--- config.mk ---
export PLATFORM = ihp-sg13g2
export DESIGN_NAME = nubus_master_seq
export DESIGN_NICKNAME = d
export VERILOG_FILES = /design/src/rtl/nubus_master_seq.sv
export SDC_FILE = /design/constraint.sdc
export NUM_CORES = 1
export LEC_CHECK = 0
export BUFFER_PORTS_ARGS = -buffer_cell sg13g2_buf_2
export CELL_PAD_IN_SITES_DETAIL_PLACEMENT = 0
export CELL_PAD_IN_SITES_GLOBAL_PLACEMENT = 1
export CORE_ASPECT_RATIO = 0.7
export CORE_MARGIN = 25
export CORE_UTILIZATION = 30
export DETAILED_ROUTE_END_ITERATION = 10
export HOLD_SLACK_MARGIN = 0.1
export PLACE_DENSITY = 0.64
export SYNTH_ARGS = -nofsm -noshare
export SYNTH_HDL_FRONTEND = slang
export SYNTH_SLANG_ARGS = --single-unit
export TNS_END_PERCENT = 50
--- constraint.sdc ---
create_clock -name nub_clkn -period 1.4 [get_ports nub_clkn]
set_input_delay 0.07 -clock nub_clkn [delete_from_list [all_inputs] [get_ports nub_clkn]]
set_output_delay 0.07 -clock nub_clkn [all_outputs]
set_load 0.02 [all_outputs]
--- src/rtl/nubus_master_seq.sv ---
// NuBus master sequencer: arbitrates for the bus, runs one address cycle and one
// data phase per CPU request, and handles slave retries, errors and local timeout.
module nubus_master_seq #(
  parameter int unsigned TIMEOUT_CYCLES = 255,
  parameter int unsigned MAX_RETRY      = 3,
  parameter int unsigned RETRY_GAP      = 2
) (
  input  logic        nub_clkn,
  input  logic        nub_reset,
  input  logic        cpu_valid,
  input  logic        cpu_masterd,
  input  logic        cpu_error,
  input  logic        cpu_write,
  input  logic        nub_grant,
  input  logic        nub_busy,
  input  logic        nub_ackn,
  input  logic        nub_tm1n,
  input  logic        nub_tm0n,
  input  logic [31:0] nub_ad_i,
  output logic        nub_rqstn_o,
  output logic        nub_startn_o,
  output logic        mst_adrcyn_o,
  output logic        mst_dtacyn_o,
  output logic        cpu_ready_o,
  output logic [1:0]  cpu_status_o,
  output logic [31:0] cpu_rdata_o
);

  localparam int unsigned TmoW = (TIMEOUT_CYCLES > 0) ? $clog2(TIMEOUT_CYCLES + 1) : 1;
  localparam int unsigned RtyW = (MAX_RETRY > 0) ? $clog2(MAX_RETRY + 1) : 1;
  localparam int unsigned GapW = (RETRY_GAP > 1) ? $clog2(RETRY_GAP) : 1;

  localparam logic [TmoW-1:0] TmoLast = TmoW'(TIMEOUT_CYCLES);
  localparam logic [RtyW-1:0] RtyMax  = RtyW'(MAX_RETRY);
  localparam logic [GapW-1:0] GapLast = GapW'((RETRY_GAP > 0) ? RETRY_GAP - 1 : 0);

  typedef enum logic [2:0] {
    StIdle,
    StArb,
    StAddr,
    StData,
    StRetryWait,
    StDone
  } state_e;

  state_e          state_q, state_d;
  logic [TmoW-1:0] tmo_q, tmo_d;
  logic [RtyW-1:0] rty_q, rty_d;
  logic [GapW-1:0] gap_q, gap_d;
  logic [1:0]      status_q, status_d;
  logic [31:0]     rdata_q, rdata_d;
  logic            wr_q, wr_d;

  logic [1:0]      ack_st;
  logic [TmoW-1:0] tmo_inc;

  assign ack_st  = {~nub_tm1n, ~nub_tm0n};
  assign tmo_inc = tmo_q + TmoW'(1);

  // State and datapath registers; reset aborts any transaction silently.
  always_ff @(posedge nub_clkn or posedge nub_reset) begin
    if (nub_reset) begin
      state_q  <= StIdle;
      tmo_q    <= '0;
      rty_q    <= '0;
      gap_q    <= '0;
      status_q <= 2'b00;
      rdata_q  <= '0;
      wr_q     <= 1'b0;
    end else begin
      state_q  <= state_d;
      tmo_q    <= tmo_d;
      rty_q    <= rty_d;
      gap_q    <= gap_d;
      status_q <= status_d;
      rdata_q  <= rdata_d;
      wr_q     <= wr_d;
    end
  end

  // Next-state, counters and completion status.
  always_comb begin
    state_d  = state_q;
    tmo_d    = tmo_q;
    rty_d    = rty_q;
    gap_d    = gap_q;
    status_d = status_q;
    rdata_d  = rdata_q;
    wr_d     = wr_q;
    unique case (state_q)
      StIdle: begin
        if (cpu_valid && cpu_masterd) begin
          wr_d = cpu_write;
          if (cpu_error) begin
            status_d = 2'b01;
            state_d  = StDone;
          end else begin
            state_d = StArb;
          end
        end
      end
      StArb: begin
        if (nub_grant && !nub_busy) state_d = StAddr;
      end
      StAddr: begin
        tmo_d   = '0;
        state_d = StData;
      end
      StData: begin
        // An ack on the terminal-count cycle wins over the timeout.
        if (!nub_ackn) begin
          unique case (ack_st)
            2'b00: begin
              status_d = 2'b00;
              if (!wr_q) rdata_d = nub_ad_i;
              state_d = StDone;
            end
            2'b01: begin
              status_d = 2'b01;
              state_d  = StDone;
            end
            2'b10: begin
              status_d = 2'b10;
              state_d  = StDone;
            end
            default: begin
              if (rty_q < RtyMax) begin
                rty_d   = rty_q + RtyW'(1);
                gap_d   = '0;
                state_d = (RETRY_GAP == 0) ? StArb : StRetryWait;
              end else begin
                status_d = 2'b11;
                state_d  = StDone;
              end
            end
          endcase
        end else begin
          tmo_d = tmo_inc;
          if (tmo_inc == TmoLast) begin
            status_d = 2'b10;
            state_d  = StDone;
          end
        end
      end
      StRetryWait: begin
        if (gap_q == GapLast) state_d = StArb;
        else gap_d = gap_q + GapW'(1);
      end
      StDone: begin
        rty_d   = '0;
        state_d = StIdle;
      end
      default: state_d = StIdle;
    endcase
  end

  // Bus strobes decoded from the current state; idle values everywhere else.
  always_comb begin
    nub_rqstn_o  = 1'b1;
    nub_startn_o = 1'b1;
    mst_adrcyn_o = 1'b1;
    mst_dtacyn_o = 1'b1;
    cpu_ready_o  = 1'b0;
    unique case (state_q)
      StArb:  nub_rqstn_o = 1'b0;
      StAddr: begin
        nub_startn_o = 1'b0;
        mst_adrcyn_o = 1'b0;
      end
      StData: mst_dtacyn_o = 1'b0;
      StDone: cpu_ready_o  = 1'b1;
      default: ;
    endcase
  end

  assign cpu_status_o = status_q;
  assign cpu_rdata_o  = rdata_q;

endmodule

== Yosys cells after proc, flatten, opt, wreduce, memory -nomap -nowiden ==
Cells that the tools add are included.
Operators by class
  add/sub/neg operators: 3
  multipliers: 0
  div/mod/pow operators: 0
  $lt $le $gt $ge: 1
  eq/ne operators: 18
  shifts and indexed selects: 0
  muxes and demuxes: 31
  bitwise gates (word level): 4
  reduce and logical (&&, ||, !) cells: 17
Operator list (count)
  2-to-1 mux 3 bit: 6
  2-to-1 mux 2 bit: 8
  inequality test 2 bit, second input constant: 8
  one-hot mux 8 bit (2 select lines): 1
  AND reduction 4 bit: 4
  one-hot mux 3 bit (5 select lines): 1
  2-to-1 mux 1 bit: 10
  adder 8 x 1 -> 8 bit, second input constant: 1
  == test 8 bit, second input constant: 1
  2-to-1 mux 8 bit: 1
  one-hot mux 2 bit (2 select lines): 2
  nonzero test 2 bit: 4
  == test 3 x 2 -> 1 bit, second input constant: 2
  == test 3 bit, second input constant: 2
  inequality test 6 x 3 -> 1 bit, second input constant: 1
  one-hot mux 2 bit (3 select lines): 1
  AND reduction 5 bit: 1
  inverter 1 bit: 4
  AND reduction 2 bit: 2
  == test 3 x 1 -> 1 bit, second input constant: 1
  logical NOT 3 bit: 1
  inequality test 3 bit, second input constant: 1
  OR reduction 3 bit: 1
  adder 2 x 1 -> 2 bit, second input constant: 1
  8 further kinds: 9
Storage, ports and cells
  flip-flop bits (word level): 49
  bits in latches: 0
  RAM bits: 0
  memory bits (read-only): 0
  bits of input ports: 43
  output and inout bits: 39
  logic and storage cells: 81
  memories kept: 0

== Logic depth before layout (Yosys ltp) ==
Gate-level depths: netlist of run 1.
  depth after elaboration: 6
  mapped depth: 7
  gate-level depth less buffers: 5

== Worst setup path after synthesis of run 1 ==
No wires, ideal clock.
  path kind: reg-to-reg
  start point: register state_q[0]
  end point: register rdata_q[0], in the netlist cpu_rdata_o[0]
  setup time: 122 ps
  data arrival time: 1089 ps
  required time: 1278 ps
  slack: 189 ps
  stages on the path, launching flop included: 7
  path buffers: 3
  clock period less this slack: 1211 ps
  cell sequence: dfrbpq_1 buf_8 nand3b_1 buf_4 nor4_2 buf_8 mux2_1
On the way
  cells in the longest elaborated chain, start to end: 2
Ends and longest elaborated chain
  start, declared: line 46  | state_e state_q, state_d;
  start signal, assigned: line 63  | state_q <= StIdle;
  start signal, assigned: line 71  | state_q <= state_d;
  == test 3 x 2 -> 1 bit: line 90  | unique case (state_q)
  AND reduction 4 bit (no source line)
  end signal, assigned: line 76  | rdata_q <= rdata_d;
  end, declared: line 51  | logic [31:0] rdata_q, rdata_d;
Every way passes these cells.
A chain may end at the register's enable or synchronous reset.

== Final worst setup path of run 1 ==
  start point: register state_q[1]
  end point: register rdata_q[3], in the netlist cpu_rdata_o[3]
The elaborated chain is that of the path after synthesis.

==> results of run 1 <==
metal layers:
metal   wire [um]  part of all wire (%)  track usage [%]  vias to the layer above
Metal2       4040                    45             9.07                      759
Metal5          0                     0                0                        -
Metal4         11                  0.12                0                        0
Metal3       4860                    55             8.69                        4
Metal1          -                     -                -                      943
sequential cells by signal (all words and copies together) (netlist names):
register,count
cpu_rdata_o,32
cpu_status_o,2
gap_q,1
rty_q,2
state_q,3
tmo_q,8
wr_q,1
timing repair:
item,4_1_cts,5_1_grt
setup buffers,0,0
setup endpoints to repair,0,0
endpoints found under the hold margin,33,0
hold buffers,33,0
through the flow:
stage                     hold slack [ps]  cell area, sq um  total power [mW]
after CTS                             124              5440              4.60
final                                 137              5440              4.54
after detailed placement              259              4730              3.97
after global routing                  129              5440              4.79
after floorplan                       199              3960              3.48
after global placement                259              4730              3.96
synthesized netlist by cell type (all sizes together):
| cell | n | area (sq um) |
|---|---|---|
| xor2 | 1 | 14.5 |
| nand3b | 2 | 25.4 |
| buf | 6 | 116 |
| and2 | 3 | 27.2 |
| and3 | 1 | 12.7 |
| xnor2 | 4 | 58.1 |
| a22oi | 2 | 21.7 |
| nand3 | 1 | 9.07 |
| inv | 10 | 54.4 |
| or2 | 3 | 27.2 |
| nand2b | 3 | 27.2 |
| a21o | 3 | 38.1 |
| nor3 | 4 | 36.3 |
| a21oi | 9 | 81.6 |
| and4 | 1 | 14.5 |
| nand2 | 13 | 94.3 |
| nor2 | 16 | 116 |
| dfrbpq | 49 | 2400 |
| o21ai | 11 | 99.8 |
| nor4 | 2 | 32.7 |
| nor2b | 1 | 9.07 |
| mux2 | 33 | 599 |
| nand4 | 4 | 43.5 |
worst paths after layout:
| kind | to | slack, ps | startpoint | depth (start not counted) |
|---|---|---|---|---|
| min | state_q[2] | 140 | cpu_error | 5 |
| min reg2reg | rty_q[1] | 290 | rty_q[1] | 2 |
| max reg2reg | cpu_rdata_o[3] | 180 | state_q[1] | 5 |
| max | cpu_rdata_o[3] | 180 | state_q[1] | 5 |
| max in group asynchronous | cpu_rdata_o[21] | 910 | nub_reset | 4 |
| min in group asynchronous | cpu_rdata_o[25] | 160 | nub_reset | 2 |
cells in the final DEF (no fill, tap or decap), types with 2 or more instances in the layout:
cell                   n
sg13g2_a21oi_1         9
sg13g2_xnor2_1         4
sg13g2_buf_4           9
sg13g2_nand2_1        13
sg13g2_mux2_1         33
sg13g2_nand4_1         4
sg13g2_a21o_1          3
sg13g2_dlygate4sd3_1  33
sg13g2_nor3_1          4
sg13g2_buf_8           2
sg13g2_o21ai_1        11
sg13g2_nand3b_1        2
sg13g2_and2_1          3
sg13g2_nand2b_1        3
sg13g2_a22oi_1         2
sg13g2_buf_1          12
sg13g2_or2_1           3
sg13g2_nor2_1         16
sg13g2_inv_1          17
sg13g2_dfrbpq_1       49
sg13g2_buf_2          83
worst max-delay path, cell delays in order (launching register included):
cell,delay [ps]
sg13g2_dfrbpq_1,260
sg13g2_nand3b_1,140
sg13g2_nor4_2,170
sg13g2_buf_8,120
sg13g2_buf_1,200
sg13g2_mux2_1,210
kinds of logic after synthesis:
logic type                share of synthesized area [%]
buffers and inverters                              4.31
AOI/OAI and AO/OA                                  6.09
muxes                                              15.1
DFF                                                60.6
and+or+nand+nor                                    12.0
xor gates and xnor gates                           1.83
where the power goes:
part           internal, mW  total (mW)  switching [mW]
logic                 0.592        1.24           0.647
registers              2.55        2.74           0.182
clock network         0.252       0.565           0.312
cell type report:
| cell class | instances | area, sq um |
|---|---|---|
| Inverter | 10 | 54.4 |
| Clock inverter | 7 | 38.1 |
| Fill cell | 803 | 7490 |
| Clock buffer | 9 | 131 |
| Timing Repair Buffer | 130 | 1430 |
| Sequential cell | 49 | 2400 |
| Multi-Input combinational cell | 117 | 1390 |
==> reports/metrics.json, run 1 <==
{
  "max_slew.worst_pin.slew_ps": 327,
  "detail-route-antenna-nets": 0,
  "finish.cell_count_without_fillers": 322,
  "finalWeightedCongestion": 0.539,
  "netlist-cell-type-count": 26,
  "post_drt_via_cell_ratio": 5.30,
  "cts-buffers-inserted": 9,
  "via_count": 1706,
  "totalNegativeSetupSlack_ps": 0,
  "clock_tree_from_tritoncts": "built",
  "synthesized_area_per_cell_sq_um": 21.8,
  "floorplan.initialDensity_pct": 30.6,
  "grt_start_max_net_pins": 9,
  "h-tree-depth": 3,
  "die_area_sq_um": 27400,
  "ratio_of_cells_with_drive_above_1_in_the_final_layout_pct": 29.5,
  "routed_wl_um": 8910,
  "rsz0062_at_grt": "no",
  "postCtsResizedCells": 0,
  "globalRouteOverflowTotal": 0,
  "layout-area-overhead-vs-synth_pct": 37.4,
  "placed_cells_incl_taps": 273,
  "final.period_utilization_pct": 87.4,
  "setup-violations-final": 0,
  "drt_first_iter_violations": 45,
  "post_synth_design_cell_area_sq_um": 3960,
  "post_synth_inst_count": 182,
  "grt.total_usage_pct": 4.44,
  "num_io_pins": 82,
  "worst_ep_required_ps": 1520,
  "class_of_the_most_critical_hold_timing_path": "in2reg",
  "finish.utilization_pct": 42.1,
  "core.rowCount": 25,
  "clkSlewWorstSetupHoldPaths_ps": 50,
  "yosysSeqAreaShare_pct": 60.6,
  "core_region_area_sq_um": 12900,
  "ys_seq_elements": 49,
  "io_buffer_count": 81,
  "grt_pass1_vias": 1975,
  "antenna_found_initial": 0,
  "dp_hpwl_um": 6910,
  "timing.clock.skew_ps": 4.50,
  "preCtsSetupSlack_ps": 164,
  "vdd_ir_drop_max_v": 0.00684,
  "worstPathArrival_ps": 1340,
  "floorplan.die.height_um": 146,
  "report.final.slew_viol_count": 0,
  "relSlewSlack_pct": 87.0,
  "setup_ws_ps": 176,
  "finalNetCount": 360,
  "worst_setup_end_kind": "register",
  "critPathKind": "reg2reg",
  "run_status": "complete, no violations",
  "power_per_cell_area_nw_per_um2": 835,
  "number_of_max_fanout_violations_in_the_final_report": 0,
  "timing.critical_path.from_type": "register",
  "grt_pass1_wl_um": 13200,
  "leakagePower_nw": 499,
  "cts-root-buf": "sg13g2_buf_4",
  "routedWlPerCell_um": 27.7,
  "post-route-min-period_ps": 1220,
  "drv.max_cap_violation_count": 0,
  "postSynthNetCount": 225,
  "antenna-diode-count": 0,
  "drtPass1Iterations": 4,
  "drcViolationCount": 0,
  "max_freq_mhz": 817,
  "timing.critical_path.fanout_max": 8,
  "die_w_um": 187,
  "finalHoldViolCount": 0,
  "ctsLongestPathBuffers": 2,
  "synth-warning-count": 1,
  "tap_cells": 0,
  "numClockSinks": 49,
  "insertion_delay_ps": 230
}
Power figures use the tool's default switching activity.
==> inputs of run 2 (changes only) <==
--- a/config.mk
+++ b/config.mk
@@ -11,6 +11,7 @@
 export CORE_ASPECT_RATIO = 0.7
 export CORE_MARGIN = 25
 export CORE_UTILIZATION = 30
+export CTS_BUF_LIST = sg13g2_buf_16
 export DETAILED_ROUTE_END_ITERATION = 10
 export HOLD_SLACK_MARGIN = 0.1
 export PLACE_DENSITY = 0.64
==> constraint.sdc (replaced) <==
create_clock -name nub_clkn -period 1.3 [get_ports nub_clkn]
set_input_delay 0.065 -clock nub_clkn [delete_from_list [all_inputs] [get_ports nub_clkn]]
set_output_delay 0.065 -clock nub_clkn [all_outputs]
set_load 0.02 [all_outputs]
==> reports/metrics.json, run 2 (synthesis results as in run 1) <==
{
  "grt_pass1_wl_um": 14000,
  "finalNetCount": 364,
  "io_buffer_count": 81,
  "grt_start_max_net_pins": 9,
  "most_frequent_cells_in_the_layout": "sg13g2_buf_2 (86), sg13g2_dfrbpq_1 (49), sg13g2_mux2_1 (33), sg13g2_dlygate4sd3_1 (33), sg13g2_inv_1 (17)",
  "setup_ws_ps": 173,
  "routedWlPerCell_um": 28.1,
  "drtPass1Iterations": 4,
  "floorplan.initialDensity_pct": 30.6,
  "wl_metal2_um": 4440,
  "wl_metal3_um": 4720,
  "class_of_the_most_critical_hold_timing_path": "in2async",
  "tap_cells": 0,
  "routed_wl_um": 9160,
  "vdd_ir_drop_max_v": 0.0235,
  "max_freq_mhz": 887,
  "critPathKind": "reg2reg",
  "detail-route-antenna-nets": 0,
  "totalNegativeSetupSlack_ps": 0,
  "via_count": 1763,
  "dp_hpwl_um": 6950,
  "finalHoldViolCount": 0,
  "run_status": "complete, no violations",
  "drv.max_cap_violation_count": 0,
  "core_region_area_sq_um": 12900,
  "power_per_cell_area_nw_per_um2": 1010,
  "timing.clock.skew_ps": 1.91,
  "report.final.slew_viol_count": 0,
  "core.rowCount": 25,
  "clock_power_share_pct": 25.5,
  "clkSlewWorstSetupHoldPaths_ps": 20,
  "rsz0062_at_grt": "no",
  "die_w_um": 187,
  "nFillCells": 750,
  "layout.cells.most_common": "sg13g2_buf_2",
  "total_power_mw": 5.80,
  "post_cts.repair.setup_buffers": 0,
  "finalWeightedCongestion": 0.537,
  "setup-violations-final": 0,
  "preCtsSetupSlack_ps": 144,
  "floorplan.die.height_um": 146,
  "insertion_delay_ps": 160,
  "power_frac_comb_pct": 23.7,
  "p_int_mw": 4.44,
  "post-route-min-period_ps": 1130,
  "timing.critical_path.from_type": "register",
  "drt_first_iter_violations": 40,
  "die_area_sq_um": 27400,
  "grt_pass1_vias": 2041,
  "drcViolationCount": 0,
  "post_drt_via_cell_ratio": 5.41,
  "worstPathArrival_ps": 1170,
  "grt.total_usage_pct": 4.64,
  "antenna-diode-count": 0,
  "ratio_of_cells_with_drive_above_1_in_the_final_layout_pct": 30.1,
  "fraction_of_power_spent_switching_nets_pct": 23.5,
  "cts-root-buf": "sg13g2_buf_16",
  "ctsLongestPathBuffers": 2,
  "switching_power_mw": 1.36,
  "worst_setup_end_kind": "register",
  "num_io_pins": 82,
  "largest_reg_flops": 32,
  "final.period_utilization_pct": 86.7,
  "relSlewSlack_pct": 90.5,
  "worst_ep_required_ps": 1340,
  "number_of_max_fanout_violations_in_the_final_report": 0,
  "dr.max_layer_used": "Metal3",
  "p_seq_share_pct": 50.8,
  "clock_tree_from_tritoncts": "built",
  "numClockSinks": 49,
  "antenna_found_initial": 0,
  "leakagePower_nw": 498,
  "max_slew.worst_pin.slew_ps": 238,
  "layout-area-overhead-vs-synth_pct": 44.8,
  "wl_metal4_um": 0,
  "timing.critical_path.fanout_max": 8,
  "cts-buffers-inserted": 9,
  "h-tree-depth": 3,
  "globalRouteOverflowTotal": 0
}
[run 2: metal layers]
metal   global-route usage (%)  up-vias
Metal1                       -      949
Metal2                    10.0      814
Metal3                    8.65        0
Metal4                       0        0
Metal5                       0        -
[run 2: power by group through the flow]
stage                     combinational, mW  sequential [mW]  clock (mW)
after floorplan                       0.586             3.16           0
after global placement                 1.33             2.97           0
after detailed placement               1.33             2.96           0
after CTS                              1.40             2.95        1.50
after global routing                   1.52             2.99        1.56
final                                  1.38             2.95        1.48
[run 2: worst max-delay path: stages (launching register included)]
cell and delay [ps]:
sg13g2_dfrbpq_1 190, sg13g2_nand3b_1 120, sg13g2_nor4_2 170, sg13g2_buf_2 170
sg13g2_buf_2 170, sg13g2_mux2_1 190
[run 2: path summary, 6_finish.rpt]
check | start | endpoint | slack (ps) | cells after the start
max | state_q[1] | cpu_rdata_o[5] | 170 | 5
min reg2reg | rty_q[1] | rty_q[1] | 290 | 2
max reg2reg | state_q[1] | cpu_rdata_o[5] | 170 | 5
min in group nub_clkn | nub_tm0n | cpu_status_o[0] | 210 | 4
min | nub_reset | cpu_status_o[1] | 140 | 2
max in group asynchronous | nub_reset | state_q[2] | 680 | 4
[run 2: area by class of cell]
class	count	area (sq um)	share of cell area, %
multi-input cells	117	1390	24.2
repair buffers	134	1440	25.2
flip-flops and latches	49	2400	41.9
inverters	10	54.4	0.950
clock inverters	7	38.1	0.665
clock buffers	9	408	7.12
[run 2: timing repair]
action	4_1_cts	5_1_grt
gates resized for setup	0	0
hold buffers	33	0
endpoints found under the hold margin	33	0
[run 2: per-stage QoR]
stage	area [sq um]	util (%)	std cells	hold slack, ps
after floorplan	3960	-	182	194
after global placement	4750	36.7	277	254
after detailed placement	4750	36.7	277	256
after CTS	5730	44.3	326	140
after global routing	5730	44.3	326	148
final	5730	44.3	326	144
==> inputs of run 3 (changes only) <==
--- a/config.mk
+++ b/config.mk
@@ -10,11 +10,11 @@
 export CELL_PAD_IN_SITES_GLOBAL_PLACEMENT = 1
 export CORE_ASPECT_RATIO = 0.7
 export CORE_MARGIN = 25
-export CORE_UTILIZATION = 30
+export CORE_UTILIZATION = 41
 export CTS_BUF_LIST = sg13g2_buf_16
 export DETAILED_ROUTE_END_ITERATION = 10
 export HOLD_SLACK_MARGIN = 0.1
-export PLACE_DENSITY = 0.64
+export PLACE_DENSITY = 0.84
 export SYNTH_ARGS = -nofsm -noshare
 export SYNTH_HDL_FRONTEND = slang
 export SYNTH_SLANG_ARGS = --single-unit
==> reports/metrics.json, run 3 (synthesis results as in run 1) <==
{
  "run_status": "complete, no violations",
  "leakagePower_nw": 275,
  "nFillCells": 450,
  "cp_top_family": "simple AND/OR/NAND/NOR gates",
  "finalNetCount": 360,
  "dp_hpwl_um": 6860,
  "drv.max_cap_violation_count": 0,
  "layout-area-overhead-vs-synth_pct": 43.4,
  "drcViolationCount": 0,
  "post-route-min-period_ps": 1190,
  "core_region_area_sq_um": 9260,
  "via_count": 1819,
  "critPathKind": "reg2reg",
  "worstPathArrival_ps": 1230,
  "cpMaxStageDelayCell": "sg13g2_mux2_1",
  "totalNegativeSetupSlack_ps": 0,
  "die_w_um": 167,
  "report.final.slew_viol_count": 0,
  "finalHoldViolCount": 0,
  "cts-root-buf": "sg13g2_buf_16",
  "h-tree-depth": 3,
  "crit_chain": "nand3b_1 -> nor4_2 -> buf_8 -> buf_1 -> mux2_1",
  "most_frequent_cells_in_the_layout": "sg13g2_buf_2 (83), sg13g2_dfrbpq_1 (49), sg13g2_mux2_1 (33), sg13g2_dlygate4sd3_1 (30), sg13g2_inv_1 (17)",
  "class_of_the_most_critical_hold_timing_path": "in2reg",
  "worstPathBufferInverterCount": 2,
  "finalWeightedCongestion": 0.585,
  "die_area_sq_um": 22100,
  "drtPass1Iterations": 4,
  "routedWlPerCell_um": 28.4,
  "layout.cells.most_common": "sg13g2_buf_2",
  "tap_cells": 0,
  "hold_start": "nub_ad_i[13]",
  "worst_setup_end_kind": "register",
  "vdd_ir_drop_max_v": 0.00839,
  "post_drt_via_cell_ratio": 5.65,
  "setup-violations-final": 0,
  "clock_tree_from_tritoncts": "built",
  "antenna-diode-count": 0,
  "numClockSinks": 49,
  "globalRouteOverflowTotal": 0,
  "worst_ep_required_ps": 1340,
  "ff2ff_setup_slack_ps": 110,
  "timing.critical_path.from_type": "register",
  "largest_reg_flops": 32,
  "clkSlewWorstSetupHoldPaths_ps": 20,
  "ctsLongestPathBuffers": 2,
  "timing.critical_path.fanout_max": 8,
  "rr_startpoint": "state_q[2]",
  "num_io_pins": 82,
  "final.period_utilization_pct": 91.8,
  "critPathMaxStageDelay_ps": 210,
  "grt_pass1_wl_um": 13700,
  "rsz0062_at_grt": "no",
  "antenna_found_initial": 0,
  "grt_pass1_vias": 1968,
  "ratio_of_cells_with_drive_above_1_in_the_final_layout_pct": 29.5,
  "post_cts.repair.setup_buffers": 0,
  "grt.total_usage_pct": 5.64,
  "power_per_cell_area_nw_per_um2": 1020,
  "drt_first_iter_violations": 82,
  "relSlewSlack_pct": 88.0,
  "io_buffer_count": 81,
  "max_slew.worst_pin.slew_ps": 302,
  "holdWs_ps": 105,
  "cts-buffers-inserted": 9,
  "floorplan.initialDensity_pct": 42.8,
  "max_freq_mhz": 838,
  "worstSetupStartpoint": "state_q[2]",
  "timing.clock.skew_ps": 2.08,
  "routed_wl_um": 9140,
  "core.rowCount": 21,
  "insertion_delay_ps": 160,
  "number_of_max_fanout_violations_in_the_final_report": 0,
  "grt_start_max_net_pins": 9,
  "floorplan.die.height_um": 132,
  "detail-route-antenna-nets": 0
}
[run 3: worst reg2reg max path: stages, from the launching register on]
cell	delay, ps
sg13g2_dfrbpq_1	190
sg13g2_nand3b_1	160
sg13g2_nor4_2	190
sg13g2_buf_8	130
sg13g2_buf_1	190
sg13g2_mux2_1	210
[run 3: routing by layer]
layer,wire (um),vias to the layer above,track usage (%)
Metal1,-,942,-
Metal3,4540,18,10.2
Metal2,4470,855,12.6
Metal4,108,4,0
Metal5,23,-,0
[run 3: metrics by stage]
| step | setup slack [ps] | util [%] | std cells | area (sq um) | power [mW] |
|---|---|---|---|---|---|
| floorplan | 88.8 | - | 182 | 3960 | 3.75 |
| global placement | 164 | 51.1 | 276 | 4740 | 4.26 |
| detailed placement | 109 | 51.1 | 276 | 4740 | 4.28 |
| CTS | 101 | 61.3 | 322 | 5670 | 5.81 |
| global route | 16.0 | 61.3 | 322 | 5680 | 6.04 |
| finish | 107 | 61.3 | 322 | 5680 | 5.78 |
[run 3: worst paths after layout]
kind                                    to  depth (start not counted)
max in group asynchronous         tmo_q[2]                          4
min reg2reg                       rty_q[1]                          2
min in group asynchronous  cpu_rdata_o[20]                          2
max reg2reg                cpu_rdata_o[10]                          5
min                        cpu_rdata_o[13]                          2
max                        cpu_rdata_o[10]                          5
[run 3: timing repair]
action / in CTS / in global routing
hold buffers: 30 / 0
resized for setup: 0 / 1
hold endpoints to repair: 30 / 0
endpoints found under the setup margin: 0 / 1
[run 3: where the power goes]
group,switching (mW),internal (mW)
Combinational,0.734,0.638
Sequential,0.184,2.76
Clock,0.442,1.02
[run 3: layout make-up]
class                           count  area (sq um)  area share, %
Clock buffer                        9           408           7.19
Clock inverter                      7          38.1          0.671
Inverter                           10          54.4          0.959
Multi-Input combinational cell    117          1390           24.5
Sequential cell                    49          2400           42.3
Timing Repair Buffer              130          1380           24.4
